Note: the PDK is modified. The flow below ran on IHP SG13G2 with a modified .lib file, in which the cells' delays, pin capacitances and power were randomly rescaled. The results are therefore not those of the original IHP SG13G2. The other PDK files (.lef, .gds, wire RC) are unchanged.

--- src/rtl/div_signed_seq_pkg.sv ---
// Shared types and helpers for the sequential signed divider.
package div_signed_pkg;

    typedef enum logic [1:0] {
        IDLE,
        CALC,
        FIX,
        DONE
    } state_t;

    localparam int DEF_N = 8;
    localparam int CNT_W = $clog2(DEF_N);

    // Two's-complement negate of the low w bits of x; upper bits are cleared.
    function automatic logic [63:0] neg2c(input logic [63:0] x, input int w);
        logic [63:0] mask;
        mask = (w >= 64) ? '1 : ((64'd1 << w) - 64'd1);
        return (~x + 64'd1) & mask;
    endfunction

endpackage

--- src/rtl/div_signed_seq_if.sv ---
// Handshake and operand/result bundle for div_signed_seq.
interface div_signed_seq_if #(
    parameter int N = 8,
    parameter int M = N
);
    logic         start;
    logic [N-1:0] A;
    logic [M-1:0] B;
    logic         busy;
    logic         done;
    logic [N-1:0] Q;
    logic [M-1:0] R;
    logic         dbz;

    modport master (
        output start, A, B,
        input  busy, done, Q, R, dbz
    );

    modport slave (
        input  start, A, B,
        output busy, done, Q, R, dbz
    );
endinterface

--- src/rtl/div_signed_seq_sign_mag_conv.sv ---
// Conditional two's-complement negation: y = s ? -x : x (mod 2^W).
module sign_mag_conv
    import div_signed_pkg::*;
#(
    parameter int W = 8
) (
    input  logic [W-1:0] x,
    input  logic         s,
    output logic [W-1:0] y
);

    // Negate when the sign input is set, pass through otherwise.
    always_comb begin
        y = s ? W'(neg2c(64'(x), W)) : x;
    end

endmodule

--- src/rtl/div_signed_seq.sv ---
// Sequential signed divider: magnitude conversion, restoring shift-subtract
// (one quotient bit per clock), then sign fix-up of quotient and remainder.
module div_signed_seq
    import div_signed_pkg::*;
#(
    parameter int N = 8,
    parameter int M = N
) (
    input  logic            clk,
    input  logic            rst_n,
    div_signed_seq_if.slave bus
);

    localparam int CW = $clog2(N);

    state_t         state, state_nx;
    logic [N-1:0]   dvd;      // dividend bits shifting out, quotient bits shifting in
    logic [M-1:0]   prem;     // partial remainder; always < |B| so M bits suffice
    logic [M-1:0]   mag_b;
    logic [M-1:0]   a_low;
    logic [CW-1:0]  cnt;
    logic           sign_q;
    logic           sign_r;
    logic           dbz_pend;

    logic [N-1:0]   abs_a;
    logic [M-1:0]   abs_b;
    logic [N-1:0]   q_fix;
    logic [M-1:0]   r_fix;
    logic [M:0]     p_sh;
    logic [M:0]     trial;

    sign_mag_conv #(.W(N)) u_abs_a (.x(bus.A),  .s(bus.A[N-1]), .y(abs_a));
    sign_mag_conv #(.W(M)) u_abs_b (.x(bus.B),  .s(bus.B[M-1]), .y(abs_b));
    sign_mag_conv #(.W(N)) u_fix_q (.x(dvd),    .s(sign_q),     .y(q_fix));
    sign_mag_conv #(.W(M)) u_fix_r (.x(prem),   .s(sign_r),     .y(r_fix));

    // Shift {P, dividend} left one place and trial-subtract the divisor magnitude.
    always_comb begin
        p_sh  = {prem, dvd[N-1]};
        trial = p_sh - {1'b0, mag_b};
    end

    // State register.
    always_ff @(posedge clk or negedge rst_n) begin
        if (!rst_n) begin
            state <= IDLE;
        end else begin
            state <= state_nx;
        end
    end

    // Next-state decode and status outputs.
    always_comb begin
        state_nx = state;
        bus.busy = 1'b0;
        bus.done = 1'b0;
        unique case (state)
            IDLE: begin
                if (bus.start) begin
                    state_nx = (bus.B == '0) ? FIX : CALC;
                end
            end
            CALC: begin
                bus.busy = 1'b1;
                if (cnt == CW'(N - 1)) begin
                    state_nx = FIX;
                end
            end
            FIX: begin
                bus.busy = 1'b1;
                state_nx = DONE;
            end
            DONE: begin
                bus.done = 1'b1;
                state_nx = IDLE;
            end
            default: state_nx = IDLE;
        endcase
    end

    // Operand capture, shift-subtract iteration and result registration.
    always_ff @(posedge clk or negedge rst_n) begin
        if (!rst_n) begin
            dvd      <= '0;
            prem     <= '0;
            mag_b    <= '0;
            a_low    <= '0;
            cnt      <= '0;
            sign_q   <= 1'b0;
            sign_r   <= 1'b0;
            dbz_pend <= 1'b0;
            bus.Q    <= '0;
            bus.R    <= '0;
            bus.dbz  <= 1'b0;
        end else begin
            unique case (state)
                IDLE: begin
                    if (bus.start) begin
                        dvd      <= abs_a;
                        mag_b    <= abs_b;
                        a_low    <= bus.A[M-1:0];
                        sign_q   <= bus.A[N-1] ^ bus.B[M-1];
                        sign_r   <= bus.A[N-1];
                        dbz_pend <= (bus.B == '0);
                        prem     <= '0;
                        cnt      <= '0;
                    end
                end
                CALC: begin
                    dvd  <= {dvd[N-2:0], ~trial[M]};
                    prem <= trial[M] ? p_sh[M-1:0] : trial[M-1:0];
                    cnt  <= cnt + CW'(1);
                end
                FIX: begin
                    if (dbz_pend) begin
                        bus.Q   <= '1;
                        bus.R   <= a_low;
                        bus.dbz <= 1'b1;
                    end else begin
                        bus.Q   <= q_fix;
                        bus.R   <= r_fix;
                        bus.dbz <= 1'b0;
                    end
                end
                default: ;
            endcase
        end
    end

endmodule

--- src/flat_wrapper.sv ---
// flat-port wrapper written by rule: the top's interface ports become plain ports
module div_signed_seq_flat import div_signed_pkg::*;
#(
    parameter int N = 8,
    parameter int M = N
)
  (clk, rst_n, bus_start, bus_A, bus_B, bus_busy, bus_done, bus_Q, bus_R, bus_dbz);
  div_signed_seq_if #(.N(N), .M(M)) bus_i ();
  input  logic clk;
  input  logic rst_n;
  input wire logic [$bits(bus_i.start)-1:0] bus_start;
  input wire logic [$bits(bus_i.A)-1:0] bus_A;
  input wire logic [$bits(bus_i.B)-1:0] bus_B;
  output wire logic [$bits(bus_i.busy)-1:0] bus_busy;
  output wire logic [$bits(bus_i.done)-1:0] bus_done;
  output wire logic [$bits(bus_i.Q)-1:0] bus_Q;
  output wire logic [$bits(bus_i.R)-1:0] bus_R;
  output wire logic [$bits(bus_i.dbz)-1:0] bus_dbz;
  assign bus_i.start = bus_start;
  assign bus_i.A = bus_A;
  assign bus_i.B = bus_B;
  assign bus_busy = bus_i.busy;
  assign bus_done = bus_i.done;
  assign bus_Q = bus_i.Q;
  assign bus_R = bus_i.R;
  assign bus_dbz = bus_i.dbz;
  div_signed_seq #(.N(N), .M(M)) u_core (.clk(clk), .rst_n(rst_n), .bus(bus_i));
endmodule
--- config.mk ---
export PLATFORM = ihp-sg13g2
export DESIGN_NAME = div_signed_seq_flat
export DESIGN_NICKNAME = d
export VERILOG_FILES = /design/src/rtl/div_signed_seq_pkg.sv /design/src/rtl/div_signed_seq_if.sv /design/src/rtl/div_signed_seq_sign_mag_conv.sv /design/src/rtl/div_signed_seq.sv /design/src/flat_wrapper.sv
export SDC_FILE = /design/constraint.sdc
export NUM_CORES = 1
export LEC_CHECK = 0
export BUFFER_PORTS_ARGS = -buffer_cell sg13g2_buf_1
export CAP_MARGIN = 20
export CORE_MARGIN = 17
export CORE_UTILIZATION = 25
export CTS_CLUSTER_SIZE = 4
export DETAILED_ROUTE_END_ITERATION = 10
export LIB_FILES = /design/modified/sg13g2_stdcell_typ_1p20V_25C.lib
export PLACE_DENSITY = 0.48
export SLEW_MARGIN = 20
export SYNTH_ARGS = -nofsm -noshare
export SYNTH_HDL_FRONTEND = slang
export SYNTH_HIERARCHICAL = 1
export SYNTH_SLANG_ARGS = --single-unit
--- constraint.sdc ---
create_clock -name clk -period 4.5 [get_ports clk]
set_input_delay 0.9 -clock clk [delete_from_list [all_inputs] [get_ports clk]]
set_output_delay 0.9 -clock clk [all_outputs]
set_load 0.005 [all_outputs]
--- ihp-sg13g2_excerpts/config.mk ---
# Excerpt of ihp-sg13g2/config.mk
# The design's config.mk overrides what is set with ?=.
export DONT_USE_CELLS += \
sg13g2_lgcp_1 \
sg13g2_sighold \
sg13g2_slgcp_1 \
sg13g2_dfrbp_2
export MIN_ROUTING_LAYER    ?= Metal2
export MAX_ROUTING_LAYER    ?= Metal5
--- ihp-sg13g2_excerpts/tech.lef ---
# Excerpt of ihp-sg13g2/lef/sg13g2_tech.lef
LAYER Metal2
  TYPE ROUTING ;
  DIRECTION VERTICAL ;
  PITCH 0.48 ;
  WIDTH 0.20 ;
END Metal2
LAYER Metal3
  TYPE ROUTING ;
  DIRECTION HORIZONTAL ;
  PITCH 0.42 ;
  WIDTH 0.20 ;
END Metal3
LAYER Metal4
  TYPE ROUTING ;
  DIRECTION VERTICAL ;
  PITCH 0.48 ;
  WIDTH 0.20 ;
END Metal4
LAYER Metal5
  TYPE ROUTING ;
  DIRECTION HORIZONTAL ;
  PITCH 0.42 ;
  WIDTH 0.20 ;
END Metal5
# Excerpt of ihp-sg13g2/lef/sg13g2_stdcell.lef
SITE CoreSite
  CLASS CORE ;
  SIZE 0.48 BY 3.78 ;
END CoreSite
--- ihp-sg13g2_excerpts/setRC.tcl ---
# Excerpt of ihp-sg13g2/setRC.tcl
# kohm/um and pF/um, for estimates until the routed wires are extracted.
set_layer_rc -layer Metal2 -resistance 2.53519E-03 -capacitance 1.69121E-04
set_layer_rc -layer Metal3 -resistance 1.54329E-03 -capacitance 1.82832E-04
set_layer_rc -layer Metal4 -resistance 6.31424E-04 -capacitance 1.66454E-04
set_layer_rc -layer Metal5 -resistance 6.84051E-04 -capacitance 8.57431E-05
set_wire_rc -signal -resistance 2.07259E-03 -capacitance 1.73072E-04
set_wire_rc -clock -resistance 2.48603E-03 -capacitance 1.44812E-04
--- ihp-sg13g2_excerpts/modified/cells.lib ---
/* Modified .lib (not the original IHP SG13G2 values) */
/* Excerpt of the modified library that the flow read. It holds, for a selection of cell families,
   the type with the most instances after synthesis (run 1). It also covers part of the worst setup
   path after layout (run 1). Some of that path's arcs have their delay table, with only the index
   points near the path's slews and loads. Where several tables fit an arc's edges, the slowest sets
   its delay; tables that set no delay on this path are left out. Further tables are examples, with
   their first few index points only. Everything else is left out. */
/* /design/modified/sg13g2_stdcell_typ_1p20V_25C.lib (modified) */
library (sg13g2_stdcell_typ_1p20V_25C) {
  delay_model : table_lookup;
  capacitive_load_unit (1,pf);
  leakage_power_unit : "1pW";
  time_unit : "1ns";
  voltage_unit : "1V";
  nom_voltage : 1.2;
  power_lut_template (POWER_7x7ds1) {
    variable_1 : input_transition_time;
    variable_2 : total_output_net_capacitance;
  }
  lu_table_template (TIMING_DELAY_7x7ds1) {
    variable_1 : input_net_transition;
    variable_2 : total_output_net_capacitance;
  }
  power_lut_template (passive_POWER_7x1ds1) {
    variable_1 : input_transition_time;
  }
  cell (sg13g2_a21oi_1) {
    area : 9.072;
    cell_leakage_power : 81.2787;
    pin (Y) {
      direction : "output";
      function : "!((A1*A2)+B1)";
      max_capacitance : 0.3;
    }
    pin (A1) {
      direction : "input";
      capacitance : 0.0036167;
      rise_capacitance : 0.0035831;
      fall_capacitance : 0.0036503;
    }
    pin (A2) {
      direction : "input";
      capacitance : 0.00365939;
      rise_capacitance : 0.00371498;
      fall_capacitance : 0.00360379;
    }
    pin (B1) {
      direction : "input";
      capacitance : 0.00345395;
      rise_capacitance : 0.00353856;
      fall_capacitance : 0.00336935;
    }
  }
  cell (sg13g2_a221oi_1) {
    area : 14.5152;
    pin (Y) {
      direction : "output";
      function : "!((A1*A2)+(B1*B2)+C1)";
      max_capacitance : 0.3;
      timing () {
        related_pin : "B2";
        timing_sense : negative_unate;
        timing_type : combinational;
        when : "(A1 * !A2 * B1 * !C1)";
        cell_rise (TIMING_DELAY_7x7ds1) {
          index_1 ("0.0966, 0.174");
          index_2 ("0.0234, 0.039, 0.0648");
          values ( \
            "0.418612, 0.589218, 0.870988", \
            "0.451783, 0.622597, 0.90399" \
          );
        }
      }
    }
    pin (A1) {
      direction : "input";
      capacitance : 0.00355986;
      rise_capacitance : 0.0035295;
      fall_capacitance : 0.00359022;
    }
    pin (A2) {
      direction : "input";
      capacitance : 0.00360296;
      rise_capacitance : 0.00366091;
      fall_capacitance : 0.00354503;
    }
    pin (B1) {
      direction : "input";
      capacitance : 0.00350944;
      rise_capacitance : 0.00349945;
      fall_capacitance : 0.00351942;
    }
    pin (B2) {
      direction : "input";
      capacitance : 0.00362471;
      rise_capacitance : 0.0037023;
      fall_capacitance : 0.00354713;
    }
    pin (C1) {
      direction : "input";
      capacitance : 0.00342708;
      rise_capacitance : 0.00352004;
      fall_capacitance : 0.00333412;
    }
  }
  cell (sg13g2_and2_1) {
    area : 9.072;
    cell_leakage_power : 53.6679;
    pin (X) {
      direction : "output";
      function : "(A*B)";
      max_capacitance : 0.3;
      timing () {
        related_pin : "A";
        timing_sense : positive_unate;
        timing_type : combinational;
        cell_rise (TIMING_DELAY_7x7ds1) {
          index_1 ("0.0186, 0.0966");
          index_2 ("0.001, 0.0234, 0.039");
          values ( \
            "0.0775681, 0.158046, 0.209178", \
            "0.11523, 0.196847, 0.24789" \
          );
        }
      }
    }
    pin (A) {
      direction : "input";
      capacitance : 0.00289852;
      rise_capacitance : 0.00290058;
      fall_capacitance : 0.00289644;
    }
    pin (B) {
      direction : "input";
      capacitance : 0.00289118;
      rise_capacitance : 0.00295203;
      fall_capacitance : 0.00283032;
    }
  }
  cell (sg13g2_buf_1) {
    area : 7.2576;
    cell_leakage_power : 51.849;
    pin (X) {
      direction : "output";
      function : "A";
      max_capacitance : 0.3;
      timing () {
        related_pin : "A";
        timing_sense : positive_unate;
        timing_type : combinational;
        cell_rise (TIMING_DELAY_7x7ds1) {
          index_1 ("0.3294, 0.6408");
          index_2 ("0.0234, 0.039, 0.0648");
          values ( \
            "0.194596, 0.236339, 0.305085", \
            "0.239048, 0.280432, 0.349092" \
          );
        }
      }
    }
    pin (A) {
      direction : "input";
      capacitance : 0.00296504;
      rise_capacitance : 0.00300348;
      fall_capacitance : 0.00292661;
    }
  }
  cell (sg13g2_dfrbpq_1) {
    area : 48.9888;
    cell_leakage_power : 331.835;
    pin (Q) {
      direction : "output";
      function : "IQ";
      max_capacitance : 0.3;
      timing () {
        related_pin : "CLK";
        timing_sense : non_unate;
        timing_type : rising_edge;
        cell_fall (TIMING_DELAY_7x7ds1) {
          index_1 ("0.0186, 0.0966, 0.174");
          index_2 ("0.039, 0.0648");
          values ( \
            "0.246168, 0.303868", \
            "0.284419, 0.342088", \
            "0.309887, 0.367538" \
          );
        }
      }
    }
    pin (CLK) {
      direction : "input";
      capacitance : 0.00290816;
      rise_capacitance : 0.00311782;
      fall_capacitance : 0.00266357;
      internal_power () {
        rise_power (passive_POWER_7x1ds1) {
          index_1 ("0.0186, 0.0966, 0.174");
          values ( \
            "0.00784323, 0.00756895, 0.0075877" \
          );
        }
      }
    }
    pin (D) {
      direction : "input";
      capacitance : 0.0014906;
      rise_capacitance : 0.00148001;
      fall_capacitance : 0.00150121;
    }
    pin (RESET_B) {
      direction : "input";
      capacitance : 0.00534099;
      rise_capacitance : 0.00535142;
      fall_capacitance : 0.0053323;
    }
    ff (IQ,IQN) {
      clear : "RESET_B'";
      clocked_on : "CLK";
      next_state : "D";
    }
  }
  cell (sg13g2_inv_1) {
    area : 5.4432;
    cell_leakage_power : 28.3514;
    pin (Y) {
      direction : "output";
      function : "!(A)";
      max_capacitance : 0.3;
      timing () {
        related_pin : "A";
        timing_sense : negative_unate;
        timing_type : combinational;
        cell_rise (TIMING_DELAY_7x7ds1) {
          index_1 ("0.0186, 0.0966, 0.174");
          index_2 ("0.001, 0.0234");
          values ( \
            "0.0302301, 0.124798", \
            "0.0585551, 0.187247", \
            "0.0727052, 0.236714" \
          );
        }
      }
    }
    pin (A) {
      direction : "input";
      capacitance : 0.00295347;
      rise_capacitance : 0.00300678;
      fall_capacitance : 0.00290018;
    }
  }
  cell (sg13g2_mux2_1) {
    area : 18.144;
    cell_leakage_power : 184.754;
    pin (X) {
      direction : "output";
      function : "(!S*A0)+(S*A1)";
      max_capacitance : 0.3;
      timing () {
        related_pin : "A0";
        timing_sense : positive_unate;
        timing_type : combinational;
        cell_rise (TIMING_DELAY_7x7ds1) {
          index_1 ("0.0186, 0.0966");
          index_2 ("0.001, 0.0234");
          values ( \
            "0.0832059, 0.157582", \
            "0.120608, 0.195335" \
          );
        }
      }
    }
    pin (A0) {
      direction : "input";
      capacitance : 0.00291958;
      rise_capacitance : 0.00296416;
      fall_capacitance : 0.00287498;
    }
    pin (A1) {
      direction : "input";
      capacitance : 0.00302884;
      rise_capacitance : 0.00307325;
      fall_capacitance : 0.00298444;
    }
    pin (S) {
      direction : "input";
      capacitance : 0.00530283;
      rise_capacitance : 0.00535142;
      fall_capacitance : 0.00525423;
    }
  }
  cell (sg13g2_nand2_1) {
    area : 7.2576;
    cell_leakage_power : 34.9356;
    pin (Y) {
      direction : "output";
      function : "!(A*B)";
      max_capacitance : 0.3;
    }
    pin (A) {
      direction : "input";
      capacitance : 0.00268391;
      rise_capacitance : 0.00272271;
      fall_capacitance : 0.00264512;
    }
    pin (B) {
      direction : "input";
      capacitance : 0.00276965;
      rise_capacitance : 0.00287931;
      fall_capacitance : 0.00265999;
    }
  }
  cell (sg13g2_nand3_1) {
    area : 9.072;
    pin (Y) {
      direction : "output";
      function : "!(A*B*C)";
      max_capacitance : 0.3;
      timing () {
        related_pin : "B";
        timing_sense : negative_unate;
        timing_type : combinational;
        cell_fall (TIMING_DELAY_7x7ds1) {
          index_1 ("0.0186, 0.0966");
          index_2 ("0.001, 0.0234");
          values ( \
            "0.0629115, 0.222599", \
            "0.0935751, 0.263217" \
          );
        }
      }
    }
    pin (A) {
      direction : "input";
      capacitance : 0.00267819;
      rise_capacitance : 0.00271164;
      fall_capacitance : 0.00264473;
    }
    pin (B) {
      direction : "input";
      capacitance : 0.00279883;
      rise_capacitance : 0.00289687;
      fall_capacitance : 0.00270079;
    }
    pin (C) {
      direction : "input";
      capacitance : 0.00277063;
      rise_capacitance : 0.00288323;
      fall_capacitance : 0.00265802;
    }
  }
  cell (sg13g2_nor2b_1) {
    area : 9.072;
    cell_leakage_power : 61.2213;
    pin (Y) {
      direction : "output";
      function : "!(A+!B_N)";
      max_capacitance : 0.3;
    }
    pin (A) {
      direction : "input";
      capacitance : 0.00283578;
      rise_capacitance : 0.00290746;
      fall_capacitance : 0.00276409;
    }
    pin (B_N) {
      direction : "input";
      capacitance : 0.00219795;
      rise_capacitance : 0.00222725;
      fall_capacitance : 0.00216867;
    }
  }
  cell (sg13g2_nor2b_2) {
    area : 12.7008;
    pin (Y) {
      direction : "output";
      function : "!(A+!B_N)";
      max_capacitance : 0.6;
      timing () {
        related_pin : "A";
        timing_sense : negative_unate;
        timing_type : combinational;
        cell_rise (TIMING_DELAY_7x7ds1) {
          index_1 ("0.0186, 0.0966, 0.174, 0.3294");
          index_2 ("0.001, 0.0468, 0.078");
          values ( \
            "0.029493, 0.160241, 0.246808", \
            "0.0492531, 0.194153, 0.280855", \
            "0.0592351, 0.226389, 0.314327", \
            "0.0731053, 0.281917, 0.37904" \
          );
        }
      }
    }
    pin (A) {
      direction : "input";
      capacitance : 0.0055015;
      rise_capacitance : 0.00565314;
      fall_capacitance : 0.00534987;
    }
    pin (B_N) {
      direction : "input";
      capacitance : 0.00260006;
      rise_capacitance : 0.00264327;
      fall_capacitance : 0.00255684;
    }
  }
  cell (sg13g2_o21ai_1) {
    area : 9.072;
    cell_leakage_power : 65.8528;
    pin (Y) {
      direction : "output";
      function : "!((A1+A2)*B1)";
      max_capacitance : 0.3;
      timing () {
        related_pin : "A2";
        timing_sense : negative_unate;
        timing_type : combinational;
        cell_fall (TIMING_DELAY_7x7ds1) {
          index_1 ("0.0966, 0.174, 0.3294");
          index_2 ("0.001, 0.0234");
          values ( \
            "0.0988536, 0.266611", \
            "0.118929, 0.31229", \
            "0.142677, 0.38585" \
          );
        }
      }
      internal_power () {
        related_pin : "B1";
        rise_power (POWER_7x7ds1) {
          index_1 ("0.0186, 0.0966");
          index_2 ("0.001, 0.0234, 0.039");
          values ( \
            "0.00179519, 0.00233957, 0.00233149", \
            "0.00163261, 0.00208938, 0.00213069" \
          );
        }
      }
    }
    pin (A1) {
      direction : "input";
      capacitance : 0.00330412;
      rise_capacitance : 0.0033949;
      fall_capacitance : 0.00321334;
    }
    pin (A2) {
      direction : "input";
      capacitance : 0.00327379;
      rise_capacitance : 0.00345699;
      fall_capacitance : 0.00309059;
    }
    pin (B1) {
      direction : "input";
      capacitance : 0.00314544;
      rise_capacitance : 0.00323363;
      fall_capacitance : 0.00305725;
    }
  }
  cell (sg13g2_or2_1) {
    area : 9.072;
    cell_leakage_power : 49.4048;
    pin (X) {
      direction : "output";
      function : "(A+B)";
      max_capacitance : 0.3;
      timing () {
        related_pin : "A";
        timing_sense : positive_unate;
        timing_type : combinational;
        cell_rise (TIMING_DELAY_7x7ds1) {
          index_1 ("0.0186, 0.0966, 0.174");
          index_2 ("0.001, 0.0234, 0.039");
          values ( \
            "0.0766587, 0.166384, 0.225453", \
            "0.127201, 0.217638, 0.276779", \
            "0.159796, 0.251415, 0.3105" \
          );
        }
      }
    }
    pin (A) {
      direction : "input";
      capacitance : 0.00264156;
      rise_capacitance : 0.00263145;
      fall_capacitance : 0.00265166;
    }
    pin (B) {
      direction : "input";
      capacitance : 0.00245792;
      rise_capacitance : 0.00251339;
      fall_capacitance : 0.00240244;
    }
  }
  cell (sg13g2_xnor2_1) {
    area : 14.5152;
    cell_leakage_power : 107.122;
    pin (Y) {
      direction : "output";
      function : "!(A^B)";
      max_capacitance : 0.3;
      timing () {
        related_pin : "A";
        timing_sense : non_unate;
        timing_type : combinational;
        cell_rise (TIMING_DELAY_7x7ds1) {
          index_1 ("0.0186, 0.0966");
          index_2 ("0.001, 0.0234, 0.039");
          values ( \
            "0.0674512, 0.231155, 0.34267", \
            "0.101603, 0.271043, 0.38301" \
          );
        }
      }
      internal_power () {
        related_pin : "B";
        rise_power (POWER_7x7ds1) {
          index_1 ("0.0186, 0.0966");
          index_2 ("0.001, 0.0234");
          values ( \
            "0.00620463, 0.00617885", \
            "0.00594163, 0.00606459" \
          );
        }
      }
    }
    pin (A) {
      direction : "input";
      capacitance : 0.00730833;
      rise_capacitance : 0.00735147;
      fall_capacitance : 0.00726518;
    }
    pin (B) {
      direction : "input";
      capacitance : 0.0066148;
      rise_capacitance : 0.00664249;
      fall_capacitance : 0.00658711;
    }
  }
}
(results with the modified .lib)
# [Cells and area after synthesis (run 1), for the excerpt's cell types]
[synth_cells_by_type] cell="dfrbpq_1" n=56 area_um2=2743.4
[synth_cells_by_type] cell="nand2_1" n=52 area_um2=377.4
[synth_cells_by_type] cell="o21ai_1" n=45 area_um2=408.2
[synth_cells_by_type] cell="xnor2_1" n=36 area_um2=522.5
[synth_cells_by_type] cell="a21oi_1" n=31 area_um2=281.2
[synth_cells_by_type] cell="buf_1" n=19 area_um2=137.9
[synth_cells_by_type] cell="inv_1" n=19 area_um2=103.4
[synth_cells_by_type] cell="mux2_1" n=17 area_um2=308.4
[synth_cells_by_type] cell="nor2b_1" n=16 area_um2=145.2
[synth_cells_by_type] cell="and2_1" n=12 area_um2=108.9
[synth_cells_by_type] cell="nand3_1" n=12 area_um2=108.9
[synth_cells_by_type] cell="a221oi_1" n=6 area_um2=87.1
[synth_cells_by_type] cell="or2_1" n=6 area_um2=54.4
[synth_cells_by_type] cell="nor2b_2" n=1 area_um2=12.7
[synth_cells_by_type] cell="other types (17)" n=80 area_um2=867.0
[synth_cells_by_type] cell="all cells" n=408 area_um2=6266.7

# [Cell delays on the worst setup path of the routed design (run 1)]
# Loads are pin plus wire capacitance. Wire resistance can move a delay away from a plain table lookup.
[layout_launch] path_type="register to register" launch_clock_arrival_ns=0.1810
[layout_path_arcs] cell="dfrbpq_1" pins="CLK->Q" edges="rise->fall" input_wire_delay_ns=0.0000 in_slew_ns=0.0316 fanout=6 load_cap_pF=0.0420 cell_delay_ns=0.2588 t_out_ns=0.4398
[layout_path_arcs] cell="nor2b_2" pins="A->Y" edges="fall->rise" input_wire_delay_ns=0.0010 in_slew_ns=0.1349 fanout=5 load_cap_pF=0.0240 cell_delay_ns=0.1325 t_out_ns=0.5734
[layout_path_arcs] cell="o21ai_1" pins="A2->Y" edges="rise->fall" input_wire_delay_ns=0.0002 in_slew_ns=0.1228 fanout=1 load_cap_pF=0.0043 cell_delay_ns=0.1318 t_out_ns=0.7054
[layout_path_arcs] cell="a22oi_1" pins="B1->Y" edges="fall->rise" input_wire_delay_ns=0.0000 in_slew_ns=0.0882 fanout=4 load_cap_pF=0.0269 cell_delay_ns=0.2997 t_out_ns=1.0051
[layout_path_arcs] cell="a21oi_2" pins="A1->Y" edges="rise->fall" input_wire_delay_ns=0.0004 in_slew_ns=0.3150 fanout=2 load_cap_pF=0.0073 cell_delay_ns=0.1540 t_out_ns=1.1595
[layout_path_arcs] cell="a221oi_1" pins="B2->Y" edges="fall->rise" input_wire_delay_ns=0.0000 in_slew_ns=0.1068 fanout=7 load_cap_pF=0.0347 cell_delay_ns=0.5464 t_out_ns=1.7060
[layout_path_arcs] cell="buf_1" pins="A->X" edges="rise->rise" input_wire_delay_ns=0.0007 in_slew_ns=0.5978 fanout=8 load_cap_pF=0.0358 cell_delay_ns=0.2655 t_out_ns=1.9722
[layout_path_arcs] cell="a21o_1" pins="A2->X" edges="rise->rise" input_wire_delay_ns=0.0008 in_slew_ns=0.1480 fanout=1 load_cap_pF=0.0036 cell_delay_ns=0.1763 t_out_ns=2.1492
[layout_path_arcs] cell="nand3_1" pins="B->Y" edges="rise->fall" input_wire_delay_ns=0.0000 in_slew_ns=0.0408 fanout=1 load_cap_pF=0.0038 cell_delay_ns=0.0922 t_out_ns=2.2414
[layout_capture] arrival_time_ns=2.2415 required_ns=4.5509 setup_slack_ns=2.3094

(results with the modified .lib)
==> flow_metrics.py, run 1 <==
metrics = {
    "clocking": {
        "clkLatencyLatePin_ps": 180,
        "cts.sinks": 56,
        "clkTransAtPathRegs_ps": 30,
        "numCtsBuffers": 9,
        "clock_tree.root_cell": "buf_8",
        "cts-resized-gates": 0,
        "cts_tree": "built",
        "ctsHoldBuffers": 0,
        "cts_setup_buffers": 0,
        "clockBufferDepth": 2,
        "h-tree-depth": 3,
    },
    "critical_path": {
        "critPathMaxFanout": 8,
        "slowest_stage": "a221oi_1",
        "crit_cells": 8,
        "path_class": "flip-flop to flip-flop",
        "cp_cell_sequence": "nor2b_2 -> o21ai_1 -> a22oi_1 -> a21oi_2 -> a221oi_1 -> buf_1 -> a21o_1 -> nand3_1",
        "crit_arrival_ps": 2240,
        "cp_top_family": "compound AO/OA/AOI/OAI gates",
        "r2r-start": "u_core/dvd[7]$_DFFE_PN0P_",
        "critical_path.max_stage_delay_ps": 550,
        "worstReg2RegEnd": "u_core/prem[3]$_DFFE_PN0P_",
        "startpoint": "u_core/dvd[7]$_DFFE_PN0P_",
        "endpoint_kind": "flip-flop",
        "critPathRequiredTime_ps": 4550,
        "cp-endpoint": "u_core/prem[3]$_DFFE_PN0P_",
        "r2r_slack_ps": 2310,
        "path_buf_inv": 1,
        "start_kind": "flip-flop",
        "rr_worst_depth": 8,
    },
    "route": {
        "vias": 3018,
        "drt_iter0_drc": 101,
        "vias_per_cell": 6.45,
        "wl_metal2_um": 6260,
        "wl_metal3_um": 5720,
        "routed_wl_um": 12100,
        "drc_errors": 0,
        "drt_pass1_iterations": 4,
        "dr_wl_metal4_um": 157,
        "postRouteAntennaNets": 0,
        "wire_per_inst_um": 26.0,
    },
    "synth": {
        "ys_warn_count": 8,
        "synth_top_area_frac": 0.438,
        "syn_area_per_cell_um2": 15.4,
        "synth_largest_area_cell": "dfrbpq_1",
        "netlist_instances": 408,
        "synth_seq_area_share": 0.438,
        "synth_nets": 427,
        "synth_area_um2": 6270,
        "ys_seq_elements": 56,
        "yosys_most_used_dff": "dfrbpq_1",
        "ys_top_cells_by_area": "dfrbpq_1 (44%), xnor2_1 (8.3%), o21ai_1 (6.5%)",
        "synthDistinctLibCells": 31,
    },
    "grt": {
        "grt_use_total": 0.0457,
        "antenna_found_initial": 0,
        "grt_overflow_total": 0,
        "grt_first_pass_wirelength_um": 19400,
        "grt_max_degree": 9,
        "grt_pass1_vias": 3026,
    },
    "timing": {
        "drv_fanout": 0,
        "rsz0062_at_grt": "false",
        "clock.fmax_ghz": 0.456,
        "finClkSkew_ps": 2.06,
        "setup_tns_ps": 0,
        "period_minus_slack_ps": 2190,
        "setup_viol": 0,
        "hold_viol": 0,
        "post-route-period-util": 0.487,
        "worstMarginPinSlew_ps": 688,
        "slew_headroom": 0.726,
        "whs_ps": 318,
        "slew_violations": 0,
    },
    "run_status": {
        "status": "completed",
    },
    "cells_and_area": {
        "drive_above_1_share": 0.0491,
        "n_antenna_cell": 0,
        "final_common_cell": "buf_1",
        "final_cell_mix": "buf_1 (72), dfrbpq_1 (56), nand2_1 (52)",
        "layout.nets": 489,
        "synthToLayoutAreaGrowth_pct": 9.15,
    },
    "placement": {
        "io_buffers": 37,
        "dp_hpwl_um": 9760,
        "place_congestion": 0.476,
    },
    "die": {
        "die_x_um": 192,
        "die_y_um": 192,
        "io_pins": 38,
        "die_area_um2": 37000,
        "row_count": 41,
        "initial_core_util": 0.256,
        "coreArea_um2": 24500,
        "taps": 0,
    },
    "job": {
        "cap_violations": 0,
    },
    "power_and_ir_drop": {
        "leakage_uw": 0.414,
        "p_per_area_nw_per_um2": 282,
        "ir_drop_uv": 3230,
    },
    "min_path": {
        "hold_class": "flip-flop to flip-flop",
    },
}
[cells in the mapped netlist (12+ instances only)]
master    number
dfrbpq_1      56
and2_1        12
nand2_1       52
nor2_1        12
nor3_1        13
buf_1         19
a21oi_1       31
nand3_1       12
o21ai_1       45
mux2_1        17
nor2b_1       16
inv_1         19
xnor2_1       36
[area by class of cell]
type                       count  area, um^2
clock buffer                   9         212
multi-input combinational    311        3240
sequential                    56        2740
timing repair buffer          72         523
inverter                      20         122
fill                        1670       17600
[tightest hold or removal path, cell delays in order, from the launching register on]
cell and delay [ps]:
dfrbpq_1 180, nand2_1 40, o21ai_1 60
[registers in the layout, indices dropped and copies added, names as in the netlist]
name             count
u_core/cnt           3
u_core/sign_q        1
u_core/bus.R         8
u_core/dvd           8
u_core/mag_b         8
u_core/dbz_pend      1
u_core/prem          8
u_core/bus.dbz       1
u_core/a_low         8
u_core/state         2
u_core/bus.Q         8
[where the power goes]
group / switching [uW] / total, uW / internal [uW]
Clock: 128 / 213 / 84.0
Sequential: 151 / 858 / 707
Combinational: 517 / 860 / 343
[per-layer routing]
layer | part of all wire | GRT usage | up-vias
Metal4 | 0.013 | 0 | 2
Metal1 | - | - | 1567
Metal3 | 0.47 | 0.0765 | 48
Metal5 | 0.00074 | 0 | -
Metal2 | 0.52 | 0.109 | 1401
[cells by family (layout without fill, tap and decap cells)]
logic type      Yosys count  count (layout)  share of synthesized area
xor+xnor                 36              36                     0.0834
mux                      18              18                     0.0524
compound gates           98              98                      0.155
buf+inv                  41             101                     0.0452
simple gates            159             159                      0.227
flops                    56              56                      0.438
[stage by stage]
step / utilization / setup slack, ps / power, uW / std cells / cell area [um^2]
after global routing: 0.279 / 2030 / 2110 / 468 / 6840
final: 0.279 / 2310 / 1930 / 468 / 6840
after floorplan: - / 2520 / 1470 / 408 / 6270
after CTS: 0.279 / 2300 / 1960 / 468 / 6840
after detailed placement: 0.271 / 2240 / 1740 / 459 / 6630
after global placement: 0.271 / 2290 / 1720 / 459 / 6630
[worst min path at each step]
stage                                startpoint                     endpoint  slack, ps  cells past startpoint
floorplan           u_core/bus.R[0]$_DFFE_PN0P_  u_core/bus.R[0]$_DFFE_PN0P_        300                      2
global placement    u_core/bus.R[5]$_DFFE_PN0P_  u_core/bus.R[5]$_DFFE_PN0P_        310                      2
detailed placement  u_core/bus.R[6]$_DFFE_PN0P_  u_core/bus.R[6]$_DFFE_PN0P_        320                      2
CTS                 u_core/bus.R[6]$_DFFE_PN0P_  u_core/bus.R[6]$_DFFE_PN0P_        320                      2
global route        u_core/a_low[6]$_DFFE_PN0P_  u_core/a_low[6]$_DFFE_PN0P_        350                      1
finish              u_core/bus.R[7]$_DFFE_PN0P_  u_core/bus.R[7]$_DFFE_PN0P_        320                      2
No activity file was read; power rests on OpenSTA's default activity.
==> run 2, diff against run 1 <==
--- a/config.mk
+++ b/config.mk
@@ -5,6 +5,7 @@
 export SDC_FILE = /design/constraint.sdc
 export NUM_CORES = 1
 export LEC_CHECK = 0
+export ABC_AREA = 1
 export BUFFER_PORTS_ARGS = -buffer_cell sg13g2_buf_1
 export CAP_MARGIN = 20
 export CORE_MARGIN = 17
@@ -12,7 +13,7 @@
 export CTS_CLUSTER_SIZE = 4
 export DETAILED_ROUTE_END_ITERATION = 10
 export LIB_FILES = /design/modified/sg13g2_stdcell_typ_1p20V_25C.lib
-export PLACE_DENSITY = 0.48
+export PLACE_DENSITY = 0.5
 export SLEW_MARGIN = 20
 export SYNTH_ARGS = -nofsm -noshare
 export SYNTH_HDL_FRONTEND = slang
==> constraint.sdc (replaced) <==
create_clock -name clk -period 1.95 [get_ports clk]
set_input_delay 0.39 -clock clk [delete_from_list [all_inputs] [get_ports clk]]
set_output_delay 0.39 -clock clk [all_outputs]
set_load 0.005 [all_outputs]
(results with the modified .lib)
==> run 2 against run 1 <==
  * Critical path depth is 14 higher
  * Sequential cell count did not move
  * Sequential share of layout area is 0.25 points higher
  * Core utilization is 0.085 points higher
  * Fmax grew 25%
  * Sequential power rose by 130%
  * Setup slack lost 2100 ps
  * Global-route usage down 0.18 points
  * Via count is 3.1% lower
  * Highest routed layer is now Metal4
==> flow_metrics.py, run 2 <==
metrics = {
    "clocking": {
        "cts_setup_buffers": 0,
        "numCtsBuffers": 9,
        "cts.sinks": 56,
        "clkLatencyLatePin_ps": 180,
        "cts_tree": "built",
        "clockBufferDepth": 2,
        "clkTransAtPathRegs_ps": 30,
        "clock_tree.root_cell": "buf_8",
        "h-tree-depth": 3,
    },
    "power_and_ir_drop": {
        "switching_share": 0.407,
        "clock_power_share": 0.111,
        "intPower_uw": 2620,
        "pwr-share-comb": 0.447,
        "leakage_uw": 0.406,
        "p_per_area_nw_per_um2": 649,
        "ir_drop_uv": 10900,
        "share_seq_of_total_power": 0.443,
        "power_switching_uw": 1800,
    },
    "cells_and_area": {
        "num-fill-cells": 1697,
        "regArea_um2": 2740,
        "final_common_cell": "inv_1",
        "fin_util": 0.280,
        "final_cell_mix": "inv_1 (64), buf_1 (63), dfrbpq_1 (56)",
        "final_cell_area_um2": 6800,
        "synthToLayoutAreaGrowth_pct": 10.0,
        "multi_input_area_um2": 2910,
        "layout.nets": 521,
        "drive_above_1_share": 0.118,
        "n_antenna_cell": 0,
        "finalNonFillerCells": 500,
    },
    "synth": {
        "synth_area_um2": 6180,
        "synth_seq_area_share": 0.444,
        "synth_nets": 455,
        "yosys_most_used_dff": "dfrbpq_1",
        "ys_top_cells_by_area": "dfrbpq_1 (44%), nand2_1 (6.3%), nor2_1 (5.9%)",
        "syn_area_per_cell_um2": 14.2,
        "ys_warn_count": 8,
        "synth_largest_area_cell": "dfrbpq_1",
        "synth.top_cells.by_count": "inv_1 (64), dfrbpq_1 (56), nand2_1 (54)",
        "synthDistinctLibCells": 27,
        "synth_top_area_frac": 0.444,
        "synth.most_common_cell": "inv_1",
        "ys_seq_elements": 56,
        "netlist_instances": 436,
    },
    "route": {
        "postRouteAntennaNets": 0,
        "dr_wl_metal4_um": 179,
        "wire_per_inst_um": 23.3,
        "vias_per_cell": 5.85,
        "routed_wl_um": 11700,
        "vias": 2925,
        "drc_errors": 0,
        "wl_metal3_um": 5730,
        "drt_iter0_drc": 87,
        "drt_pass1_iterations": 4,
        "wl_metal2_um": 5760,
    },
    "timing": {
        "finClkSkew_ps": 2.20,
        "drv_fanout": 0,
        "clock.fmax_ghz": 0.571,
        "worstMarginPinSlew_ps": 255,
        "setup_viol": 0,
        "period_minus_slack_ps": 1750,
        "hold_viol": 0,
        "slew_headroom": 0.898,
        "post-route-period-util": 0.897,
        "slew_violations": 0,
        "setup_tns_ps": 0,
        "setup_slack_ps": 200,
        "rsz0062_at_grt": "false",
    },
    "placement": {
        "dp_hpwl_um": 9590,
        "place_ws_ps": 173,
        "dpl_cell_area_um2": 6580,
        "io_buffers": 37,
        "placed_cells": 491,
        "place_congestion": 0.478,
    },
    "critical_path": {
        "crit_arrival_ps": 1810,
        "path_class": "flip-flop to flip-flop",
        "start_kind": "flip-flop",
        "cpMostUsedCell": "nor2b_2",
        "critical_path.max_stage_delay_ps": 250,
        "critPathMaxFanout": 8,
        "endpoint_kind": "flip-flop",
        "critPathRequiredTime_ps": 2010,
        "cp_cell_sequence": "inv_8 -> nand2_2 -> a21oi_2 -> nor2b_2 -> nor2b_2 -> nor2b_2 -> nor2b_2 -> nor2b_2 -> nor2b_2 -> nor2b_2 -> nor2b_2 -> nor2b_2 -> nor2b_2 -> nor2b_2 -> nor2b_2 -> nor2_2 -> nor2_2 -> buf_2 -> nand2_1 -> nand2_1 -> nand2_2 -> nand2_2",
        "slowest_stage": "dfrbpq_1",
        "r2r_slack_ps": 200,
    },
    "job": {
        "cap_violations": 0,
    },
    "grt": {
        "antenna_found_initial": 0,
        "grt_pass1_vias": 2977,
        "grt_overflow_total": 0,
        "grt_first_pass_wirelength_um": 18700,
        "grt_max_degree": 9,
        "grt_use_total": 0.0439,
    },
    "die": {
        "die_x_um": 191,
        "taps": 0,
        "coreArea_um2": 24300,
        "row_count": 41,
        "die_area_um2": 36600,
        "io_pins": 38,
        "initial_core_util": 0.255,
        "die_y_um": 191,
    },
    "run_status": {
        "status": "completed",
    },
    "min_path": {
        "hold_class": "flip-flop to flip-flop",
    },
}
-- run 2: cell count changes in the layout (fill, tap and decap cells not counted), moves of 8 or more --
cell     previous run  this run
mux2_1             17         9
nor3_2              0         8
nor2b_2             1        16
xnor2_1            36        22
o21ai_1            45        11
a22oi_1             7        17
and2_1             12         1
inv_2               0         8
buf_1              72        63
nor2_1             12        50
inv_1              19        64
-- run 2: cell type report --
class | count | area share
clock buffer | 9 | 0.0312
inverter | 74 | 0.0641
multi-input combinational | 294 | 0.429
sequential | 56 | 0.404
timing repair buffer | 67 | 0.0726
-- run 2: cell families after synthesis --
logic type | after synthesis | synth area share
XOR/XNOR | 28 | 0.0658
multiplexers | 9 | 0.0264
flip-flops | 56 | 0.444
AO/OA/AOI/OAI | 66 | 0.105
AND/OR/NAND/NOR | 191 | 0.274
buffers and inverters | 86 | 0.0846
-- run 2: worst paths after layout --
kind                                          endpoint                         from  cells after the start
max                         u_core/prem[0]$_DFFE_PN0P_    u_core/dvd[7]$_DFFE_PN0P_                     22
min                        u_core/a_low[3]$_DFFE_PN0P_  u_core/a_low[3]$_DFFE_PN0P_                      1
max reg2reg                 u_core/prem[0]$_DFFE_PN0P_    u_core/dvd[7]$_DFFE_PN0P_                     22
min reg2reg                u_core/a_low[3]$_DFFE_PN0P_  u_core/a_low[3]$_DFFE_PN0P_                      1
max in group asynchronous  u_core/a_low[3]$_DFFE_PN0P_                        rst_n                      3
min in group asynchronous   u_core/prem[5]$_DFFE_PN0P_                        rst_n                      1
-- run 2: stage by stage --
stage | hold slack, ps | power (uW)
finish | 329 | 4410
global route | 342 | 4820
CTS | 327 | 4450
detailed placement | 321 | 3950
global placement | 316 | 3920
floorplan | 295 | 3380
-- run 2: layer usage --
layer	global-route usage	up-vias	part of all wire
Metal5	0	-	0
Metal4	0	0	0.015
Metal3	0.0766	25	0.49
Metal2	0.101	1346	0.49
Metal1	-	1554	-
-- run 2: what timing repair did --
| item | in CTS | in global routing |
|---|---|---|
| endpoints found under the setup margin | 0 | 5 |
| gates resized for setup | 0 | 1 |
| hold buffers | 0 | 0 |
-- run 2: worst max-delay path: cells and delay by family (launching register included) --
kind	cells	cell delay, ps
AO/OA/AOI/OAI	1	110
buffers and inverters	2	180
flip-flops	1	250
AND/OR/NAND/NOR	19	1120
-- run 2: power by group through the flow --
stage / combinational, uW / clock (uW) / sequential [uW]
CTS: 1980 / 506 / 1970
global route: 2260 / 545 / 2020
finish: 1970 / 488 / 1950
global placement: 1960 / 0 / 1970
detailed placement: 1970 / 0 / 1980
floorplan: 1500 / 0 / 1880
==> run 3, diff against run 2 <==
==> constraint.sdc (replaced) <==
create_clock -name clk -period 1.4 [get_ports clk]
set_input_delay 0.28 -clock clk [delete_from_list [all_inputs] [get_ports clk]]
set_output_delay 0.28 -clock clk [all_outputs]
set_load 0.005 [all_outputs]
(results with the modified .lib)
==> run 3 against run 2 <==
  * The flow now finishes with violations (negative setup slack)
  * Global-route usage grew 0.070 points
  * Setup slack lost 360 ps
  * First-iteration DRC count decreased by 6.9%
  * Core utilization increased by 1.9 points
  * Wire length rose by 2.1%
  * Non-clock buffer count up 44
  * Critical path depth down 2
  * Sequential power increased by 36%
  * Critical endpoint is now u_core/prem[2]$_DFFE_PN0P_
==> flow_metrics.py, run 3 (synthesis gave the netlist of run 2 again) <==
metrics = {
    "critical_path": {
        "cpMostUsedCell": "nor2b_2",
        "worstReg2RegEnd": "u_core/prem[2]$_DFFE_PN0P_",
        "critPathRequiredTime_ps": 1460,
        "r2r_slack_ps": -160,
        "cp_cell_sequence": "inv_4 -> nand2_2 -> a21oi_2 -> nor2b_2 -> nor2b_2 -> nor2b_2 -> nor2b_2 -> nor2b_2 -> nor2b_2 -> nor2b_2 -> nor2b_2 -> nor2b_2 -> nor2b_2 -> nor2b_2 -> nor2b_2 -> nor2b_1 -> nor2_2 -> a21oi_1 -> nand2_1 -> nand2_1",
        "r2r-start": "u_core/prem[0]$_DFFE_PN0P_",
        "crit_arrival_ps": 1630,
        "startpoint": "u_core/prem[0]$_DFFE_PN0P_",
        "path_class": "flip-flop to flip-flop",
        "start_kind": "flip-flop",
        "rr_worst_depth": 20,
        "critPathMaxFanout": 8,
        "slowest_stage": "dfrbpq_2",
        "endpoint_kind": "flip-flop",
        "critical_path.max_stage_delay_ps": 200,
    },
    "placement": {
        "dp_hpwl_um": 9910,
        "placed_cells": 526,
        "place_ws_ps": -164,
        "io_buffers": 37,
        "place_congestion": 0.478,
    },
    "cells_and_area": {
        "final_cell_mix": "buf_1 (104), inv_1 (63), dfrbpq_1 (53)",
        "layout.nets": 565,
        "final_common_cell": "buf_1",
        "drive_above_1_share": 0.142,
        "synthToLayoutAreaGrowth_pct": 17.4,
        "finalNonFillerCells": 550,
        "num-fill-cells": 1654,
        "fin_util": 0.299,
        "n_antenna_cell": 0,
    },
    "die": {
        "die_area_um2": 36600,
        "die_x_um": 191,
        "io_pins": 38,
        "taps": 0,
        "coreArea_um2": 24300,
        "die_y_um": 191,
        "row_count": 41,
        "initial_core_util": 0.255,
    },
    "timing": {
        "worstMarginPinSlew_ps": 249,
        "slew_violations": 0,
        "hold_viol": 0,
        "setup_viol": 9,
        "rsz0062_at_grt": "true",
        "slew_headroom": 0.901,
        "setup_slack_ps": -164,
        "post-route-period-util": 1.12,
        "period_minus_slack_ps": 1560,
        "clock.fmax_ghz": 0.639,
        "drv_fanout": 0,
        "finClkSkew_ps": 4.32,
    },
    "clocking": {
        "cts_tree": "built",
        "numCtsBuffers": 9,
        "clock_tree.root_cell": "buf_8",
        "h-tree-depth": 3,
        "clkTransAtPathRegs_ps": 30,
        "cts.sinks": 56,
        "clkLatencyLatePin_ps": 180,
        "clockBufferDepth": 2,
        "ctsHoldBuffers": 0,
    },
    "power_and_ir_drop": {
        "leakage_uw": 0.400,
        "share_seq_of_total_power": 0.408,
        "power_switching_uw": 2660,
        "p_per_area_nw_per_um2": 896,
        "intPower_uw": 3840,
        "switching_share": 0.410,
        "clock_power_share": 0.112,
        "pwr-share-comb": 0.481,
        "ir_drop_uv": 14200,
    },
    "route": {
        "routed_wl_um": 11900,
        "drt_pass1_iterations": 4,
        "drt_iter0_drc": 81,
        "postRouteAntennaNets": 0,
        "vias": 2975,
        "drc_errors": 0,
        "vias_per_cell": 5.41,
        "wire_per_inst_um": 21.7,
    },
    "min_path": {
        "whs_endpoint": "u_core/cnt[1]$_DFFE_PN0P_",
        "hold_class": "flip-flop to flip-flop",
        "hold_depth": 2,
        "min-delay-start": "u_core/cnt[1]$_DFFE_PN0P_",
    },
    "run_status": {
        "status": "finished with violations",
        "violations": "negative setup slack",
    },
    "grt": {
        "grt_overflow_total": 0,
        "antenna_found_initial": 0,
        "grt_pass1_vias": 3149,
        "grt_use_total": 0.0446,
        "grt_max_degree": 9,
        "grt_first_pass_wirelength_um": 18900,
    },
    "job": {
        "cap_violations": 0,
    },
}
==> run 3: changes by cell type in the layout (fill, tap and decap cells not counted), moves of 2 or more <==
| cell | delta |
|---|---|
| buf_8 | +2 |
| nand2_1 | -3 |
| buf_2 | +4 |
| buf_1 | +41 |
| dfrbpq_2 | +3 |
| nand2_2 | +3 |
| buf_4 | +3 |
| dfrbpq_1 | -3 |
==> run 3: power by group through the flow <==
stage	clock network [uW]	registers, uW	logic (uW)
finish	725	2650	3120
global route	804	2730	3590
CTS	751	2660	3110
detailed placement	0	2680	3030
global placement	0	2670	3010
floorplan	0	2630	2090
==> run 3: layout make-up <==
type,count,area (um^2),area share
Timing Repair Buffer,111,875,0.121
Sequential cell,56,2750,0.379
Clock buffer,15,256,0.0352
Multi-Input combinational cell,294,2940,0.405
Inverter,74,437,0.0602
==> run 3: how the worst max path moves through the flow <==
| stage | to | slack, ps |
|---|---|---|
| after floorplan | u_core/prem[0]$_DFFE_PN0P_ | -130 |
| after global placement | u_core/prem[2]$_DFFE_PN0P_ | -130 |
| after detailed placement | u_core/dvd[0]$_DFFE_PN0P_ | -160 |
| after CTS | u_core/dvd[0]$_DFFE_PN0P_ | -150 |
| after global routing | u_core/prem[6]$_DFFE_PN0P_ | -310 |
| final | u_core/prem[2]$_DFFE_PN0P_ | -160 |
==> run 3: critical path: cells and delay by family, from the launching register on <==
kind | cells | cell delay [ps]
flops | 1 | 200
compound gates | 2 | 240
buf+inv | 1 | 50
simple gates | 17 | 980
==> run 3: metal layers <==
metal | routed length, um | part of all wire | up-vias | global-route usage
Metal1 | - | - | 1653 | -
Metal2 | 5850 | 0.49 | 1308 | 0.0988
Metal3 | 5990 | 0.50 | 14 | 0.0809
Metal4 | 73 | 0.0061 | 0 | 0
Metal5 | 0 | 0 | - | 0
==> run 3: repair_timing <==
| action | CTS | global route |
|---|---|---|
| setup endpoints to repair | 9 | 15 |
| pin swaps | 4 | 7 |
| gates resized for setup | 4 | 6 |
| setup buffers | 5 | 4 |
| endpoints found under the hold margin | 0 | 0 |
==> run 3: through the flow <==
stage / hold WS [ps] / instance area (um^2) / power (uW) / TNS, ps
floorplan: 295 / 6180 / 4710 / -852
global placement: 312 / 6900 / 5680 / -1010
detailed placement: 314 / 6900 / 5700 / -1280
CTS: 325 / 7210 / 6520 / -1200
global route: 343 / 7260 / 7120 / -2680
finish: 328 / 7260 / 6500 / -1270
